$ cat src/rtl/pipe_pkg.sv
// Shared pipeline types: header byte array, egress port mask and the FIFO entry
// that carries both between processor stages.
package pipe_pkg;

  // Bus widths shared by every processor stage of the pipeline
  localparam int BYTE_BUS    = 8;
  localparam int HDR_MAX_LEN = 4;
  localparam int NUM_PORTS   = 4;
  localparam int DROP_CNT_W  = 16;

  // Element [0] is the first header byte on the wire
  typedef logic [HDR_MAX_LEN-1:0][BYTE_BUS-1:0] hdr_t;
  typedef logic [NUM_PORTS-1:0]                 port_t;

  typedef struct packed {
    hdr_t  hdr;
    port_t port;
  } hdr_entry_t;

endpackage

$ cat src/rtl/pkt_hdr_fifo_if.sv
// Push/pop/status bundle between a header producer, the header FIFO and its consumer.
interface pkt_hdr_fifo_if import pipe_pkg::*; #(
  parameter int DEPTH = 4
) ();

  localparam int CNT_W = $clog2(DEPTH) + 1;

  logic                  wr_i;
  hdr_t                  pkt_hdr_i;
  port_t                 out_port_i;
  logic                  full_o;
  logic                  afull_o;
  logic                  rd_i;
  logic                  empty_o;
  hdr_t                  pkt_hdr_o;
  port_t                 out_port_o;
  logic [CNT_W-1:0]      count_o;
  logic [DROP_CNT_W-1:0] drop_cnt_o;
  logic                  err_ovf_o;
  logic                  err_udf_o;
  logic                  clear_err_i;

  modport master (
    output wr_i, pkt_hdr_i, out_port_i, rd_i, clear_err_i,
    input  full_o, afull_o, empty_o, pkt_hdr_o, out_port_o,
    input  count_o, drop_cnt_o, err_ovf_o, err_udf_o
  );

  modport slave (
    input  wr_i, pkt_hdr_i, out_port_i, rd_i, clear_err_i,
    output full_o, afull_o, empty_o, pkt_hdr_o, out_port_o,
    output count_o, drop_cnt_o, err_ovf_o, err_udf_o
  );

endinterface

$ cat src/rtl/pkt_hdr_fifo.sv
// Show-ahead FIFO of {header, egress port mask} between pipeline processor stages,
// with occupancy, almost-full, saturating drop counter and sticky error flags.
module pkt_hdr_fifo import pipe_pkg::*; #(
  parameter int DEPTH        = 4,
  parameter int AFULL_THRESH = DEPTH - 1
) (
  input  logic           clk,
  input  logic           rst,
  pkt_hdr_fifo_if.slave  bus
);

  localparam int PTR_W = $clog2(DEPTH);
  localparam int CNT_W = PTR_W + 1;

  hdr_entry_t            mem_r [DEPTH];
  logic [PTR_W-1:0]      wr_ptr_r;
  logic [PTR_W-1:0]      rd_ptr_r;
  logic [CNT_W-1:0]      count_r;
  logic [DROP_CNT_W-1:0] drop_cnt_r;
  logic                  err_ovf_r;
  logic                  err_udf_r;

  logic                  empty_s;
  logic                  full_s;
  logic                  push_s;
  logic                  pop_s;
  logic                  ovf_evt_s;
  logic                  udf_evt_s;
  hdr_entry_t            head_s;
  hdr_entry_t            wr_entry_s;

  assign empty_s    = (count_r == CNT_W'(0));
  assign full_s     = (count_r == CNT_W'(DEPTH));
  // A push against a full FIFO is dropped even if a pop frees a slot this cycle
  assign push_s     = bus.wr_i & ~full_s;
  assign pop_s      = bus.rd_i & ~empty_s;
  assign ovf_evt_s  = bus.wr_i & full_s;
  assign udf_evt_s  = bus.rd_i & empty_s;
  assign wr_entry_s = '{hdr: bus.pkt_hdr_i, port: bus.out_port_i};

  // Head entry falls through while non-empty, forced to zero when empty
  always_comb begin
    head_s = '0;
    if (!empty_s) begin
      head_s = mem_r[rd_ptr_r];
    end else begin
      head_s = '0;
    end
  end

  // Entry storage: no reset so it stays a plain inferable RAM
  always_ff @(posedge clk) begin
    if (push_s) begin
      mem_r[wr_ptr_r] <= wr_entry_s;
    end
  end

  // Pointers and occupancy
  always_ff @(posedge clk or negedge rst) begin
    if (!rst) begin
      wr_ptr_r <= PTR_W'(0);
      rd_ptr_r <= PTR_W'(0);
      count_r  <= CNT_W'(0);
    end else begin
      if (push_s) begin
        wr_ptr_r <= wr_ptr_r + PTR_W'(1);
      end
      if (pop_s) begin
        rd_ptr_r <= rd_ptr_r + PTR_W'(1);
      end
      case ({push_s, pop_s})
        2'b10:   count_r <= count_r + CNT_W'(1);
        2'b01:   count_r <= count_r - CNT_W'(1);
        default: count_r <= count_r;
      endcase
    end
  end

  // Debug counters: an error event in the clear cycle takes priority over the clear
  always_ff @(posedge clk or negedge rst) begin
    if (!rst) begin
      drop_cnt_r <= DROP_CNT_W'(0);
      err_ovf_r  <= 1'b0;
      err_udf_r  <= 1'b0;
    end else begin
      if (ovf_evt_s) begin
        err_ovf_r <= 1'b1;
        if (bus.clear_err_i) begin
          drop_cnt_r <= DROP_CNT_W'(1);
        end else if (drop_cnt_r != {DROP_CNT_W{1'b1}}) begin
          drop_cnt_r <= drop_cnt_r + DROP_CNT_W'(1);
        end
      end else if (bus.clear_err_i) begin
        err_ovf_r  <= 1'b0;
        drop_cnt_r <= DROP_CNT_W'(0);
      end
      if (udf_evt_s) begin
        err_udf_r <= 1'b1;
      end else if (bus.clear_err_i) begin
        err_udf_r <= 1'b0;
      end
    end
  end

  assign bus.empty_o    = empty_s;
  assign bus.full_o     = full_s;
  assign bus.afull_o    = (count_r >= CNT_W'(AFULL_THRESH));
  assign bus.count_o    = count_r;
  assign bus.pkt_hdr_o  = head_s.hdr;
  assign bus.out_port_o = head_s.port;
  assign bus.drop_cnt_o = drop_cnt_r;
  assign bus.err_ovf_o  = err_ovf_r;
  assign bus.err_udf_o  = err_udf_r;

endmodule
$ cat src/flat_wrapper.sv
// flat-port wrapper written by rule: the top's interface ports become plain ports
module pkt_hdr_fifo_flat import pipe_pkg::*;
#(
  parameter int DEPTH        = 4,
  parameter int AFULL_THRESH = DEPTH - 1
)
  (clk, rst, bus_wr_i, bus_pkt_hdr_i, bus_out_port_i, bus_rd_i, bus_clear_err_i, bus_full_o, bus_afull_o, bus_empty_o, bus_pkt_hdr_o, bus_out_port_o, bus_count_o, bus_drop_cnt_o, bus_err_ovf_o, bus_err_udf_o);
  pkt_hdr_fifo_if #(.DEPTH(DEPTH)) bus_i ();
  input  logic clk;
  input  logic rst;
  input wire logic [$bits(bus_i.wr_i)-1:0] bus_wr_i;
  input wire logic [$bits(bus_i.pkt_hdr_i)-1:0] bus_pkt_hdr_i;
  input wire logic [$bits(bus_i.out_port_i)-1:0] bus_out_port_i;
  input wire logic [$bits(bus_i.rd_i)-1:0] bus_rd_i;
  input wire logic [$bits(bus_i.clear_err_i)-1:0] bus_clear_err_i;
  output wire logic [$bits(bus_i.full_o)-1:0] bus_full_o;
  output wire logic [$bits(bus_i.afull_o)-1:0] bus_afull_o;
  output wire logic [$bits(bus_i.empty_o)-1:0] bus_empty_o;
  output wire logic [$bits(bus_i.pkt_hdr_o)-1:0] bus_pkt_hdr_o;
  output wire logic [$bits(bus_i.out_port_o)-1:0] bus_out_port_o;
  output wire logic [$bits(bus_i.count_o)-1:0] bus_count_o;
  output wire logic [$bits(bus_i.drop_cnt_o)-1:0] bus_drop_cnt_o;
  output wire logic [$bits(bus_i.err_ovf_o)-1:0] bus_err_ovf_o;
  output wire logic [$bits(bus_i.err_udf_o)-1:0] bus_err_udf_o;
  assign bus_i.wr_i = bus_wr_i;
  assign bus_i.pkt_hdr_i = bus_pkt_hdr_i;
  assign bus_i.out_port_i = bus_out_port_i;
  assign bus_i.rd_i = bus_rd_i;
  assign bus_i.clear_err_i = bus_clear_err_i;
  assign bus_full_o = bus_i.full_o;
  assign bus_afull_o = bus_i.afull_o;
  assign bus_empty_o = bus_i.empty_o;
  assign bus_pkt_hdr_o = bus_i.pkt_hdr_o;
  assign bus_out_port_o = bus_i.out_port_o;
  assign bus_count_o = bus_i.count_o;
  assign bus_drop_cnt_o = bus_i.drop_cnt_o;
  assign bus_err_ovf_o = bus_i.err_ovf_o;
  assign bus_err_udf_o = bus_i.err_udf_o;
  pkt_hdr_fifo #(.DEPTH(DEPTH), .AFULL_THRESH(AFULL_THRESH)) u_core (.clk(clk), .rst(rst), .bus(bus_i));
endmodule
$ cat config.mk
export PLATFORM = ihp-sg13g2
export DESIGN_NAME = pkt_hdr_fifo_flat
export DESIGN_NICKNAME = d
export VERILOG_FILES = /design/src/rtl/pipe_pkg.sv /design/src/rtl/pkt_hdr_fifo_if.sv /design/src/rtl/pkt_hdr_fifo.sv /design/src/flat_wrapper.sv
export SDC_FILE = /design/constraint.sdc
export NUM_CORES = 1
export LEC_CHECK = 0
export ABC_AREA = 1
export BUFFER_PORTS_ARGS = -buffer_cell sg13g2_buf_2
export CELL_PAD_IN_SITES_DETAIL_PLACEMENT = 0
export CELL_PAD_IN_SITES_GLOBAL_PLACEMENT = 1
export CORE_UTILIZATION = 46
export DETAILED_ROUTE_END_ITERATION = 10
export GPL_ROUTABILITY_DRIVEN = 0
export HOLD_SLACK_MARGIN = 0.06
export PLACE_DENSITY_LB_ADDON = 0.25
export SYNTH_ARGS = -nofsm -noshare
export SYNTH_HDL_FRONTEND = slang
export SYNTH_SLANG_ARGS = --single-unit
$ cat constraint.sdc
create_clock -name clk -period 2 [get_ports clk]
set_input_delay 0.1 -clock clk [delete_from_list [all_inputs] [get_ports clk]]
set_output_delay 0.1 -clock clk [all_outputs]
set_load 0.05 [all_outputs]
After elaboration in Yosys (flattened, before gate mapping)
Memories as Yosys holds them, arrays and structs flattened.
Cells that the tools add are included.
{ "op_classes": {"addsub": 5, "magnitude_cmp": 1, "n_eq_ne": 4, "muxes": 11, "bitwise": 6, "n_reduce_logical": 6} }
{ "op_table": {"columns": ["op", "count"], "rows": [
  ["16-bit two-way mux", 4],
  ["36-bit two-way mux", 1],
  ["16-bit by 1-bit adder with 16-bit output (second input constant)", 1],
  ["16-bit inequality test (second input constant)", 1],
  ["2-bit nonzero test", 4],
  ["3-bit one-hot mux with 2 select lines", 1],
  ["1-bit two-way mux", 5],
  ["2-bit by 1-bit adder with 2-bit output (second input constant)", 2],
  ["1-bit bitwise AND", 4],
  ["3-bit by 1-bit adder with 3-bit output (second input constant)", 1],
  ["3-bit equality test (second input constant)", 1],
  ["3-bit by 2-bit >= comparator with 1-bit output (second input constant)", 1],
  ["3-bit zero test", 1],
  ["3-bit by 1-bit subtractor with 3-bit output (second input constant)", 1],
  ["2-bit by 1-bit equality test with 1-bit output (second input constant)", 1],
  ["2-bit equality test (second input constant)", 1],
  ["1-bit inverter", 2],
  ["2-bit AND reduction", 1]
]} }
{ "totals": {"ff_bits": 25, "ramBits": 144, "word_cells": 40, "memories": 1} }
{ "mem_list": {"columns": ["memory", "words", "width", "read_ports", "rd_clocked_by_memory_dff", "write_ports", "line", "text"], "rows": [
  ["u_core.mem_r", 4, 36, 1, 0, 1, "pkt_hdr_fifo.sv:15", "hdr_entry_t mem_r [DEPTH];"]
]} }

Depth between registers and ports, before layout
Gate-level depths: netlist (run 1).
{ "depth": {"depth_word": 5, "depth_mapped": 11} }

Worst setup path before layout (run 1)
OpenSTA, ideal clock, no wires.
{ "synth_path": {"path_type": "register -> register", "start": "register u_core.count_r[0] (netlist: u_core.bus.count_o[0])", "end": "memory u_core.mem_r[1][32] (netlist name)", "setup_ps": 130, "arrival_time_ps": 1599, "setup_slack_ps": 271, "stages_incl_launch_ff": 10, "period_less_slack_ps": 1729, "path_cell_list": "dfrbpq_1 > nor2_1 > inv_1 > nor2_1 > nor2_1 > nand3_1 > buf_1 > buf_1 > nand2_1 > o21ai_1"} }
{ "synth_between": {"elab_chain_len": 5} }
{ "synth_rtl": {"columns": ["item", "line", "text"], "rows": [
  ["start, declared", "pkt_hdr_fifo.sv:18", "logic [CNT_W-1:0] count_r;"],
  ["start signal, assigned", "pkt_hdr_fifo.sv:72", "2'b10: count_r <= count_r + CNT_W'(1);"],
  ["start signal, assigned", "pkt_hdr_fifo.sv:73", "2'b01: count_r <= count_r - CNT_W'(1);"],
  ["start signal, assigned", "pkt_hdr_fifo.sv:74", "default: count_r <= count_r;"],
  ["3-bit equality test", "pkt_hdr_fifo.sv:33", "assign full_s = (count_r == CNT_W'(DEPTH));"],
  ["named net bus_full_o", "flat_wrapper.sv:16", "output wire logic [$bits(bus_i.full_o)-1:0] bus_full_o;"],
  ["1-bit inverter", "pkt_hdr_fifo.sv:35", "assign push_s = bus.wr_i & ~full_s;"],
  ["1-bit bitwise AND", "pkt_hdr_fifo.sv:35", null],
  ["1-bit two-way mux", "pkt_hdr_fifo.sv:53", "if (push_s) begin"],
  ["1-bit two-way mux (not written as such)", "pkt_hdr_fifo.sv:54", "mem_r[wr_ptr_r] <= wr_entry_s;"],
  ["end, declared", "pkt_hdr_fifo.sv:15", null]
]} }
The timed path passes the listed nets, and every way through them passes these cells.

Final worst setup path (run 1)
{ "layout_path": {"start": "register u_core.count_r[0] (netlist: u_core.bus.count_o[0])", "end": "output port bus_pkt_hdr_o[18]"} }
{ "layout_between": {"elab_chain_len": 2} }
{ "layout_rtl": {"columns": ["item", "line", "text"], "rows": [
  ["3-bit zero test", "pkt_hdr_fifo.sv:32", "assign empty_s = (count_r == CNT_W'(0));"],
  ["36-bit two-way mux", "pkt_hdr_fifo.sv:44", "if (!empty_s) begin"],
  ["end, declared", "flat_wrapper.sv:19", "output wire logic [$bits(bus_i.pkt_hdr_o)-1:0] bus_pkt_hdr_o;"]
]} }
Every way passes these cells.

==> metrics, run 1 <==
Area Overhead vs Synth=30.77%; reg2reg start=u_core.bus.drop_cnt_o[0]$_DFFE_PN0P_; Die H=213.5 µm; leading cell type in the layout, fill and taps excluded=o21ai_1; Setup TNS Final=0 ns; clk_skew=0.004375 ns; synthesized area=14660 µm²; FMAX=578.6 MHz; crit end category=output pin; slowest CP cell=buf_1; DR DRC count=0; final setup violation count=0; vias in the first global route=7325; syn_area_per_cell=15.43 µm²; max-fanout violation count=1; XOR/XNOR Fraction of Synth Area=0.4952%; CTS max path bufs=3; internal power=0.01062 W; # Post-CTS Setup Buffers=0; biggest area consumer among synthesized cells=dfrbpq_1; Max Cap Viol=0; Startpoint Class=flop; vias per inst=5.197; RR Endpoint=u_core.bus.drop_cnt_o[3]$_DFFE_PN0P_; share of post-route cells with drive strength above 1=13.91%; top-area cell type share of the netlist area=56.49%; routed len/inst=20.51 µm; Ys Warns=1; Fin. Hold Viols=0; crit path launch=u_core.bus.count_o[0]$_DFFE_PN0P_; reg2reg setup slack=0.28 ns; synth top area cells=dfrbpq_1 (56%), o21ai_1 (12%), nand2_1 (8.6%); worst ir drop on vdd=11.46 mV; Synth cell types=19; most used cell, CP=buf_1; crit path to=bus_pkt_hdr_o[18]; First DRT Iteration DRCs=272; main combinational cell family by area after synthesis=simple AND/OR/NAND/NOR gates; largest net degree at the start of global routing=17; pwr dens=808.8 nW/µm²; post-synthesis simple-gate area fraction=19.51%; Critical Path, Cell by Cell=nor2_1 -> inv_1 -> nor2_2 -> buf_1 -> buf_1 -> a21oi_1 -> buf_2; width of the chip=213.5 µm; H-Tree Depth=5; antenna viol nets, final=0; CTS root buf=buf_8; failing checks=max-fanout violations; gr usage total=8.178%; row count=46; TritonCTS clock tree=built; Worst Reg2Reg Path Length in Cells=11; Synth Register Bits=169; Critical Path Max Stage Delay=0.26 ns; critical path class=flop to output pin; mux share of post-synthesis cell area=0%; Ports=101; RSZ-0062 raised after global routing=no; IO buf count=100; Critical Path RT=1.90 ns; Comb pwr share=32.6%; clock sinks=169; Storage cell area=8279 µm²; Initial Util=47.33%; global-route wire length before repair=44290 µm; Slew @ Worst Pin=0.3012 ns; net switching fraction of the power=31.50%; Seq/Total Area, Yosys=56.49%; grt ovf=0; compound-cell area share of the yosys netlist=16.50%; Final Critical Period=1.728 ns; most frequent cells in the layout=o21ai_1 (187), nand2_1 (174), dfrbpq_1 (169), tiehi (144), inv_1 (112); Worst-Skew Late Latency=0.37 ns; total design power=0.01550 W; CP Depth=7; Hold Path Class=input pin to flop; CP top delay family=buffers and inverters; sequential cell fraction of total power=45.0%; Final HPWL DP=20490 µm; switching power=0.004884 W; TritonCTS Buffers=49; core area=30960 µm²; crit-path max FO=8; antenna cells=0; CP Buf/Inv Count=4; status=finished, violations left; via count=6949; drt first pass iters=5; Slew headroom=87.99%; hold path cells=3; area of the multi-input gates=5354 µm²; Clock power frac=22.4%; clock-pin slew on the worst setup and hold paths=0.03 ns; final wirelength=27430 µm; Static Leakage=849.7 nW; count of pins over their slew limit=0; crit share post-route=86.41%; initial antenna violation count=0; WP data arrival=1.63 ns; Die Footprint=45580 µm²; Well-Tap Cells=0; Nets=1371; Filler cells=1692; Gate Count Post-Synth=950
state kept, by name, indices dropped and copies added, names as in the netlist:
name                   count
u_core.mem_r             144
u_core.bus.drop_cnt_o     16
u_core.bus.count_o         3
u_core.rd_ptr_r            2
u_core.wr_ptr_r            2
u_core.bus.err_ovf_o       1
u_core.bus.err_udf_o       1
how the worst min path moves through the flow:
stage                                        start                                to
floorplan                          bus_clear_err_i  u_core.bus.err_udf_o$_DFFE_PN0P_
global placement    u_core.rd_ptr_r[1]$_DFFE_PN0P_    u_core.rd_ptr_r[1]$_DFFE_PN0P_
detailed placement  u_core.rd_ptr_r[1]$_DFFE_PN0P_    u_core.rd_ptr_r[1]$_DFFE_PN0P_
CTS                                bus_clear_err_i  u_core.bus.err_ovf_o$_DFFE_PN0P_
global route                       bus_clear_err_i  u_core.bus.err_ovf_o$_DFFE_PN0P_
finish                             bus_clear_err_i  u_core.bus.err_ovf_o$_DFFE_PN0P_
cells by family after synthesis:
group,Yosys count
and+or+nand+nor,345
DFF,169
other,1
buffers and inverters,164
AOI/OAI and AO/OA,266
xor gates and xnor gates,5
worst min-delay path: cells and delay by family:
family          cells  cell delay, ns
buf+inv             2            0.44
compound gates      1            0.07
power by group through the flow:
| stage | clock [W] | combinational, W | sequential [W] |
|---|---|---|---|
| after floorplan | 0 | 0.00353 | 0.00695 |
| after global placement | 0 | 0.00496 | 0.00698 |
| after detailed placement | 0 | 0.00502 | 0.00701 |
| after CTS | 0.00354 | 0.00511 | 0.00698 |
| after global routing | 0.00369 | 0.00558 | 0.00708 |
| final | 0.00348 | 0.00505 | 0.00697 |
cells in the mapped netlist (all sizes together):
cell type / instances
nand2: 196
o21ai: 187
dfrbpq: 169
inv: 103
nand2b: 78
a21oi: 77
buf: 61
nand3: 53
nor2: 12
nor3: 3
xnor2: 3
nand4: 2
xor2: 2
a21o: 1
a22oi: 1
or2: 1
tiehi: 1
cell type report:
type,count,share of cell area [%]
flip-flops and latches,169,43.19
clock buffers,49,7.847
repair buffers,247,12.39
tie cells,144,5.452
clock inverters,9,0.2556
multi-input cells,616,27.93
inverters,103,2.925
stage by stage:
step	hold slack, ns	setup slack (ns)	util [%]	area (µm²)	std cells
3_3_place_gp	0.2697	0.4087	54.71	16940	1238
4_1_cts	0.2558	0.06401	61.89	19160	1337
5_1_grt	0.2626	0.1063	61.90	19170	1337
2_1_floorplan	0.1811	0.2708	-	15690	1093
3_5_place_dp	0.2709	0.2898	54.71	16940	1238
6_report	0.2767	0.2718	61.90	19170	1337
timing repair:
action	in CTS	in global routing
hold buffers	41	0
resized for setup	0	1
endpoints found under the hold margin	155	0
endpoints found under the setup margin	0	8
layer usage:
metal	up-vias	GRT usage [%]	routed length (µm)
Metal5	-	0	0
Metal3	62	13.42	12160
Metal2	3055	19.92	14960
Metal1	3832	-	-
Metal4	0	0	303
Power figures use the tool's default switching activity.
==> run 2, diff against run 1 <==
Settings changed: CORE_MARGIN set to 24, CORE_UTILIZATION 46 to 30.
==> run 2 against run 1 <==
Total power increased by 0.45%. The flow still finishes with violations (max-fanout violations). Critical path type unchanged. Critical endpoint is now bus_pkt_hdr_o[28]. Worst hold slack improved by 0.0017 ns. Via count decreased by 1.4%. Worst setup slack worse by 0.045 ns. Largest power group unchanged. Highest routed layer unchanged.
==> metrics, run 2 (synthesized netlist as in run 1, its figures left out) <==
TritonCTS Buffers=49; Clock power frac=22.7%; # Post-CTS Setup Buffers=0; max-fanout violation count=1; sequential cell fraction of total power=44.7%; GRT busiest layer=Metal2; final wirelength=29620 µm; grt ovf=0; Final HPWL DP=22620 µm; crit end category=output pin; Die Footprint=72380 µm²; Critical Path RT=1.90 ns; clock sinks=169; wl on Metal2=15950 µm; net switching fraction of the power=31.82%; clk_skew=0.005206 ns; GR Util Metal3=9.393%; Reg with most FFs=u_core.mem_r; most frequent cells in the layout=o21ai_1 (187), nand2_1 (174), dfrbpq_1 (169), tiehi (144), inv_1 (112); CP top delay family=buffers and inverters; worst ir drop on vdd=14.30 mV; H-Tree Depth=5; Initial Util=30.81%; CTS root buf=buf_8; routed wl Metal4=109 µm; First DRT Iteration DRCs=206; vias in the first global route=7281; Final Critical Period=1.773 ns; antenna cells=0; slowest CP cell=dfrbpq_1; internal power=0.01062 W; width of the chip=269.0 µm; IO buf count=100; Comb pwr share=32.7%; switching power=0.004955 W; CP Buf/Inv Count=4; max reg flops=144; largest net degree at the start of global routing=17; DR DRC count=0; CTS max path bufs=3; Fin. Hold Viols=0; Critical Path Max Stage Delay=0.24 ns; core area=47570 µm²; crit-path max FO=8; antenna viol nets, final=0; Static Leakage=1876 nW; Die H=269.0 µm; row count=57; Critical Path, Cell by Cell=inv_1 -> buf_1 -> buf_1 -> a21oi_1 -> o21ai_1 -> a21oi_1 -> buf_2; via count=6854; clock-pin slew on the worst setup and hold paths=0.03 ns; FMAX=564.0 MHz; Metal2 usage=12.69%; WL Metal3=13560 µm; Area Overhead vs Synth=30.75%; Nets=1372; share of post-route cells with drive strength above 1=13.90%; Max Cap Viol=0; initial antenna violation count=0; critical path class=flop to output pin; Startpoint Class=flop; Hold Path Class=input pin to flop; Well-Tap Cells=0; final setup violation count=0; Slew @ Worst Pin=0.2683 ns; vias per inst=5.123; leading cell type in the layout, fill and taps excluded=o21ai_1; count of pins over their slew limit=0; failing checks=max-fanout violations; pwr dens=812.6 nW/µm²; TritonCTS clock tree=built; Metal4 usage=0%; WP data arrival=1.67 ns; drt first pass iters=4; gr usage total=5.445%; Slew headroom=89.30%; status=finished, violations left; RSZ-0062 raised after global routing=no; Ports=101; Setup TNS Final=0 ns; crit share post-route=88.66%; global-route wire length before repair=46370 µm; Worst-Skew Late Latency=0.37 ns; Hold Slack=0.2784 ns; routed len/inst=22.13 µm
run 2: changes by cell type in the layout (fill, tap and decap cells not counted):
cell	change
buf_4	-2
buf_2	+2
buf_1	+1
run 2: path summary, 6_finish.rpt:
path                       cells after the start  slack (ns)                               endpoint                                  from
hold / removal                                 3        0.28       u_core.bus.err_ovf_o$_DFFE_PN0P_                       bus_clear_err_i
setup / recovery                               7        0.23                      bus_pkt_hdr_o[28]        u_core.rd_ptr_r[0]$_DFFE_PN0P_
hold reg to reg                                1        0.28         u_core.rd_ptr_r[1]$_DFFE_PN0P_        u_core.rd_ptr_r[1]$_DFFE_PN0P_
setup reg to reg                              11        0.32  u_core.bus.drop_cnt_o[13]$_DFFE_PN0P_  u_core.bus.drop_cnt_o[0]$_DFFE_PN0P_
max in group asynchronous                      3        1.33      u_core.bus.count_o[2]$_DFFE_PN0P_                                   rst
min in group asynchronous                      2        0.34       u_core.bus.err_ovf_o$_DFFE_PN0P_                                   rst
run 2: layer usage:
layer | share of wire [%] | vias to the layer above
Metal5 | 0 | -
Metal1 | - | 3839
Metal4 | 0.37 | 0
Metal3 | 46 | 10
Metal2 | 54 | 3005
run 2: power groups by stage:
stage / clock, W / combinational (W) / sequential, W
after detailed placement: 0 / 0.00513 / 0.00700
final: 0.00353 / 0.00509 / 0.00695
after CTS: 0.00359 / 0.00521 / 0.00697
after global routing: 0.00375 / 0.00570 / 0.00706
after global placement: 0 / 0.00510 / 0.00699
after floorplan: 0 / 0.00353 / 0.00695
run 2: area by class of cell:
class	count	area (µm²)
Tie cell	144	1045
Clock inverter	9	48.99
Fill cell	3034	28410
Sequential cell	169	8279
Timing Repair Buffer	248	2371
Clock buffer	49	1504
Inverter	103	560.7
Multi-Input combinational cell	616	5354
run 2: tightest hold or removal path: cells and delay by family:
family / cells / cell delay (ns)
compound gates: 1 / 0.07
buf+inv: 2 / 0.43
run 2: what timing repair did:
action                                 4_1_cts  5_1_grt
hold buffers                                41        0
setup endpoints to repair                    0        3
endpoints found under the hold margin      159        0
gates resized for setup                      0        1
run 2: per-stage QoR:
step           cell area (µm²)  std cells  power [W]  worst slack [ns]  utilization (%)
2_1_floorplan            15690       1093    0.01048            0.2708                -
3_3_place_gp             16940       1239    0.01209            0.3426            35.60
3_5_place_dp             16940       1239    0.01213            0.3103            35.60
4_1_cts                  19160       1338    0.01576            0.1041            40.27
5_1_grt                  19160       1338    0.01651           0.07033            40.28
6_report                 19160       1338    0.01557            0.2268            40.28
==> run 3, diff against run 2 <==
Settings changed: PLACE_DENSITY set to 0.57, PLACE_DENSITY_LB_ADDON 0.25 to unset.
==> run 3 against run 2 <==
The flow still finishes with violations (max-fanout violations). Combinational power hardly changed. Global-route usage increased by 0.14 points. Maximum frequency rose by 3.4%. Via count down 1.1%. Clock skew is 0.00081 ns higher. Critical path depth is 4 higher. Die area is the same. Largest cell class unchanged.
==> metrics, run 3 (synthesized netlist as in run 1, its figures left out) <==
status=finished, violations left; failing checks=max-fanout violations; Nets=1362; post-route cell area=19110 µm²; via count=6780; Final Critical Period=1.715 ns; sequential cell fraction of total power=44.7%; Slew headroom=89.59%; Die Footprint=72380 µm²; RSZ-0062 raised after global routing=no; width of the chip=269.0 µm; crit share post-route=85.74%; Die H=269.0 µm; antenna viol nets, final=0; Comb pwr share=32.6%; slowest CP cell=dfrbpq_1; Fin. Hold Viols=0; Critical Path RT=2.26 ns; clk_skew=0.006016 ns; Slew @ Worst Pin=0.2610 ns; # Post-CTS Setup Buffers=0; max-fanout violation count=1; critical path class=flop to flop; worst ir drop on vdd=11.05 mV; drt first pass iters=4; vias in the first global route=7320; antenna cells=0; WL Metal3=13920 µm; Static Leakage=1872 nW; most used cell, CP=nor3_2; Critical Path Max Stage Delay=0.23 ns; switching power=0.004935 W; crit end category=flop; CTS max path bufs=3; Area Overhead vs Synth=30.38%; total design power=0.01554 W; routed len/inst=22.64 µm; initial antenna violation count=0; Clock power frac=22.7%; Final HPWL DP=22750 µm; H-Tree Depth=5; core area=47570 µm²; share of post-route cells with drive strength above 1=14.38%; CTS root buf=buf_8; grt ovf=0; reg2reg setup slack=0.29 ns; Setup TNS Final=0 ns; wl on Metal2=16040 µm; final setup violation count=0; count of pins over their slew limit=0; Well-Tap Cells=0; Worst-Skew Late Latency=0.37 ns; leading cell type in the layout, fill and taps excluded=o21ai_1; Reg with most FFs=u_core.mem_r; internal power=0.01061 W; max reg flops=144; Filler cells=3055; DR DRC count=0; TritonCTS clock tree=built; clock-pin slew on the worst setup and hold paths=0.03 ns; FMAX=583.2 MHz; most frequent cells in the layout=o21ai_1 (187), nand2_1 (174), dfrbpq_1 (169), tiehi (144), buf_2 (113); row count=57; Initial Util=30.81%; gr usage total=5.587%; Ports=101; largest net degree at the start of global routing=17; Startpoint Class=flop; First DRT Iteration DRCs=195; net switching fraction of the power=31.75%; IO buf count=100; Max Cap Viol=0; final wirelength=30070 µm; global-route wire length before repair=47330 µm; pwr dens=813.4 nW/µm²; clock sinks=169; vias per inst=5.105; crit-path max FO=8; routed wl Metal4=113 µm; TritonCTS Buffers=49; Hold Path Class=input pin to flop; placed cell area=16880 µm²; Critical Path, Cell by Cell=nand2_2 -> nor3_2 -> nand4_1 -> nor3_2 -> nand4_1 -> nor3_2 -> nand3_1 -> nand2_2 -> buf_2 -> nand2_1 -> nand2_1; WP data arrival=1.97 ns
run 3: power groups by stage:
stage	clock network (W)	registers (W)	logic, W
CTS	0.00360	0.00696	0.00521
global route	0.00378	0.00706	0.00572
global placement	0	0.00698	0.00511
floorplan	0	0.00695	0.00353
detailed placement	0	0.00700	0.00513
finish	0.00353	0.00695	0.00507
run 3: final timing paths:
kind	startpoint	end	depth (start not counted)
min reg2reg	u_core.mem_r[1][32]$_DFFE_PP_	u_core.mem_r[1][32]$_DFFE_PP_	2
min	bus_clear_err_i	u_core.bus.err_ovf_o$_DFFE_PN0P_	3
max reg2reg	u_core.bus.drop_cnt_o[0]$_DFFE_PN0P_	u_core.bus.drop_cnt_o[7]$_DFFE_PN0P_	11
max	u_core.bus.drop_cnt_o[0]$_DFFE_PN0P_	u_core.bus.drop_cnt_o[7]$_DFFE_PN0P_	11
max in group asynchronous	rst	u_core.bus.count_o[1]$_DFFE_PN0P_	4
min in group asynchronous	rst	u_core.bus.err_ovf_o$_DFFE_PN0P_	2
run 3: per-layer routing:
metal	share of wire, %	GRT usage, %	up-vias
Metal5	0	0	-
Metal4	0.38	0	0
Metal3	46	9.693	17
Metal2	53	12.95	2941
Metal1	-	-	3822
run 3: critical path: cells and delay by family, from the launching register on:
family        cells  cell delay (ns)
buf+inv           1             0.17
flops             1             0.23
simple gates     10             1.19
run 3: through the flow:
step                utilization, %  hold slack, ns  setup WS [ns]  std cells
floorplan                        -          0.1811         0.2708       1093
global placement             35.48          0.2727         0.3128       1229
detailed placement           35.48          0.2722         0.2722       1229
CTS                          40.16          0.2357        0.08019       1328
global route                 40.17          0.2689        0.05971       1328
finish                       40.17          0.2607         0.2852       1328
run 3: repair_timing:
item / CTS / global route
hold buffers: 41 / 0
hold endpoints to repair: 155 / 0
setup endpoints to repair: 0 / 10
gates resized for setup: 0 / 3
run 3: cell type report:
type	instances	area [µm²]	area share [%]
flip-flops and latches	169	8279	43.33
clock buffers	49	1504	7.871
clock inverters	9	48.99	0.2564
multi-input cells	616	5351	28.00
tie cells	144	1045	5.469
inverters	103	562.5	2.943
repair buffers	238	2319	12.13
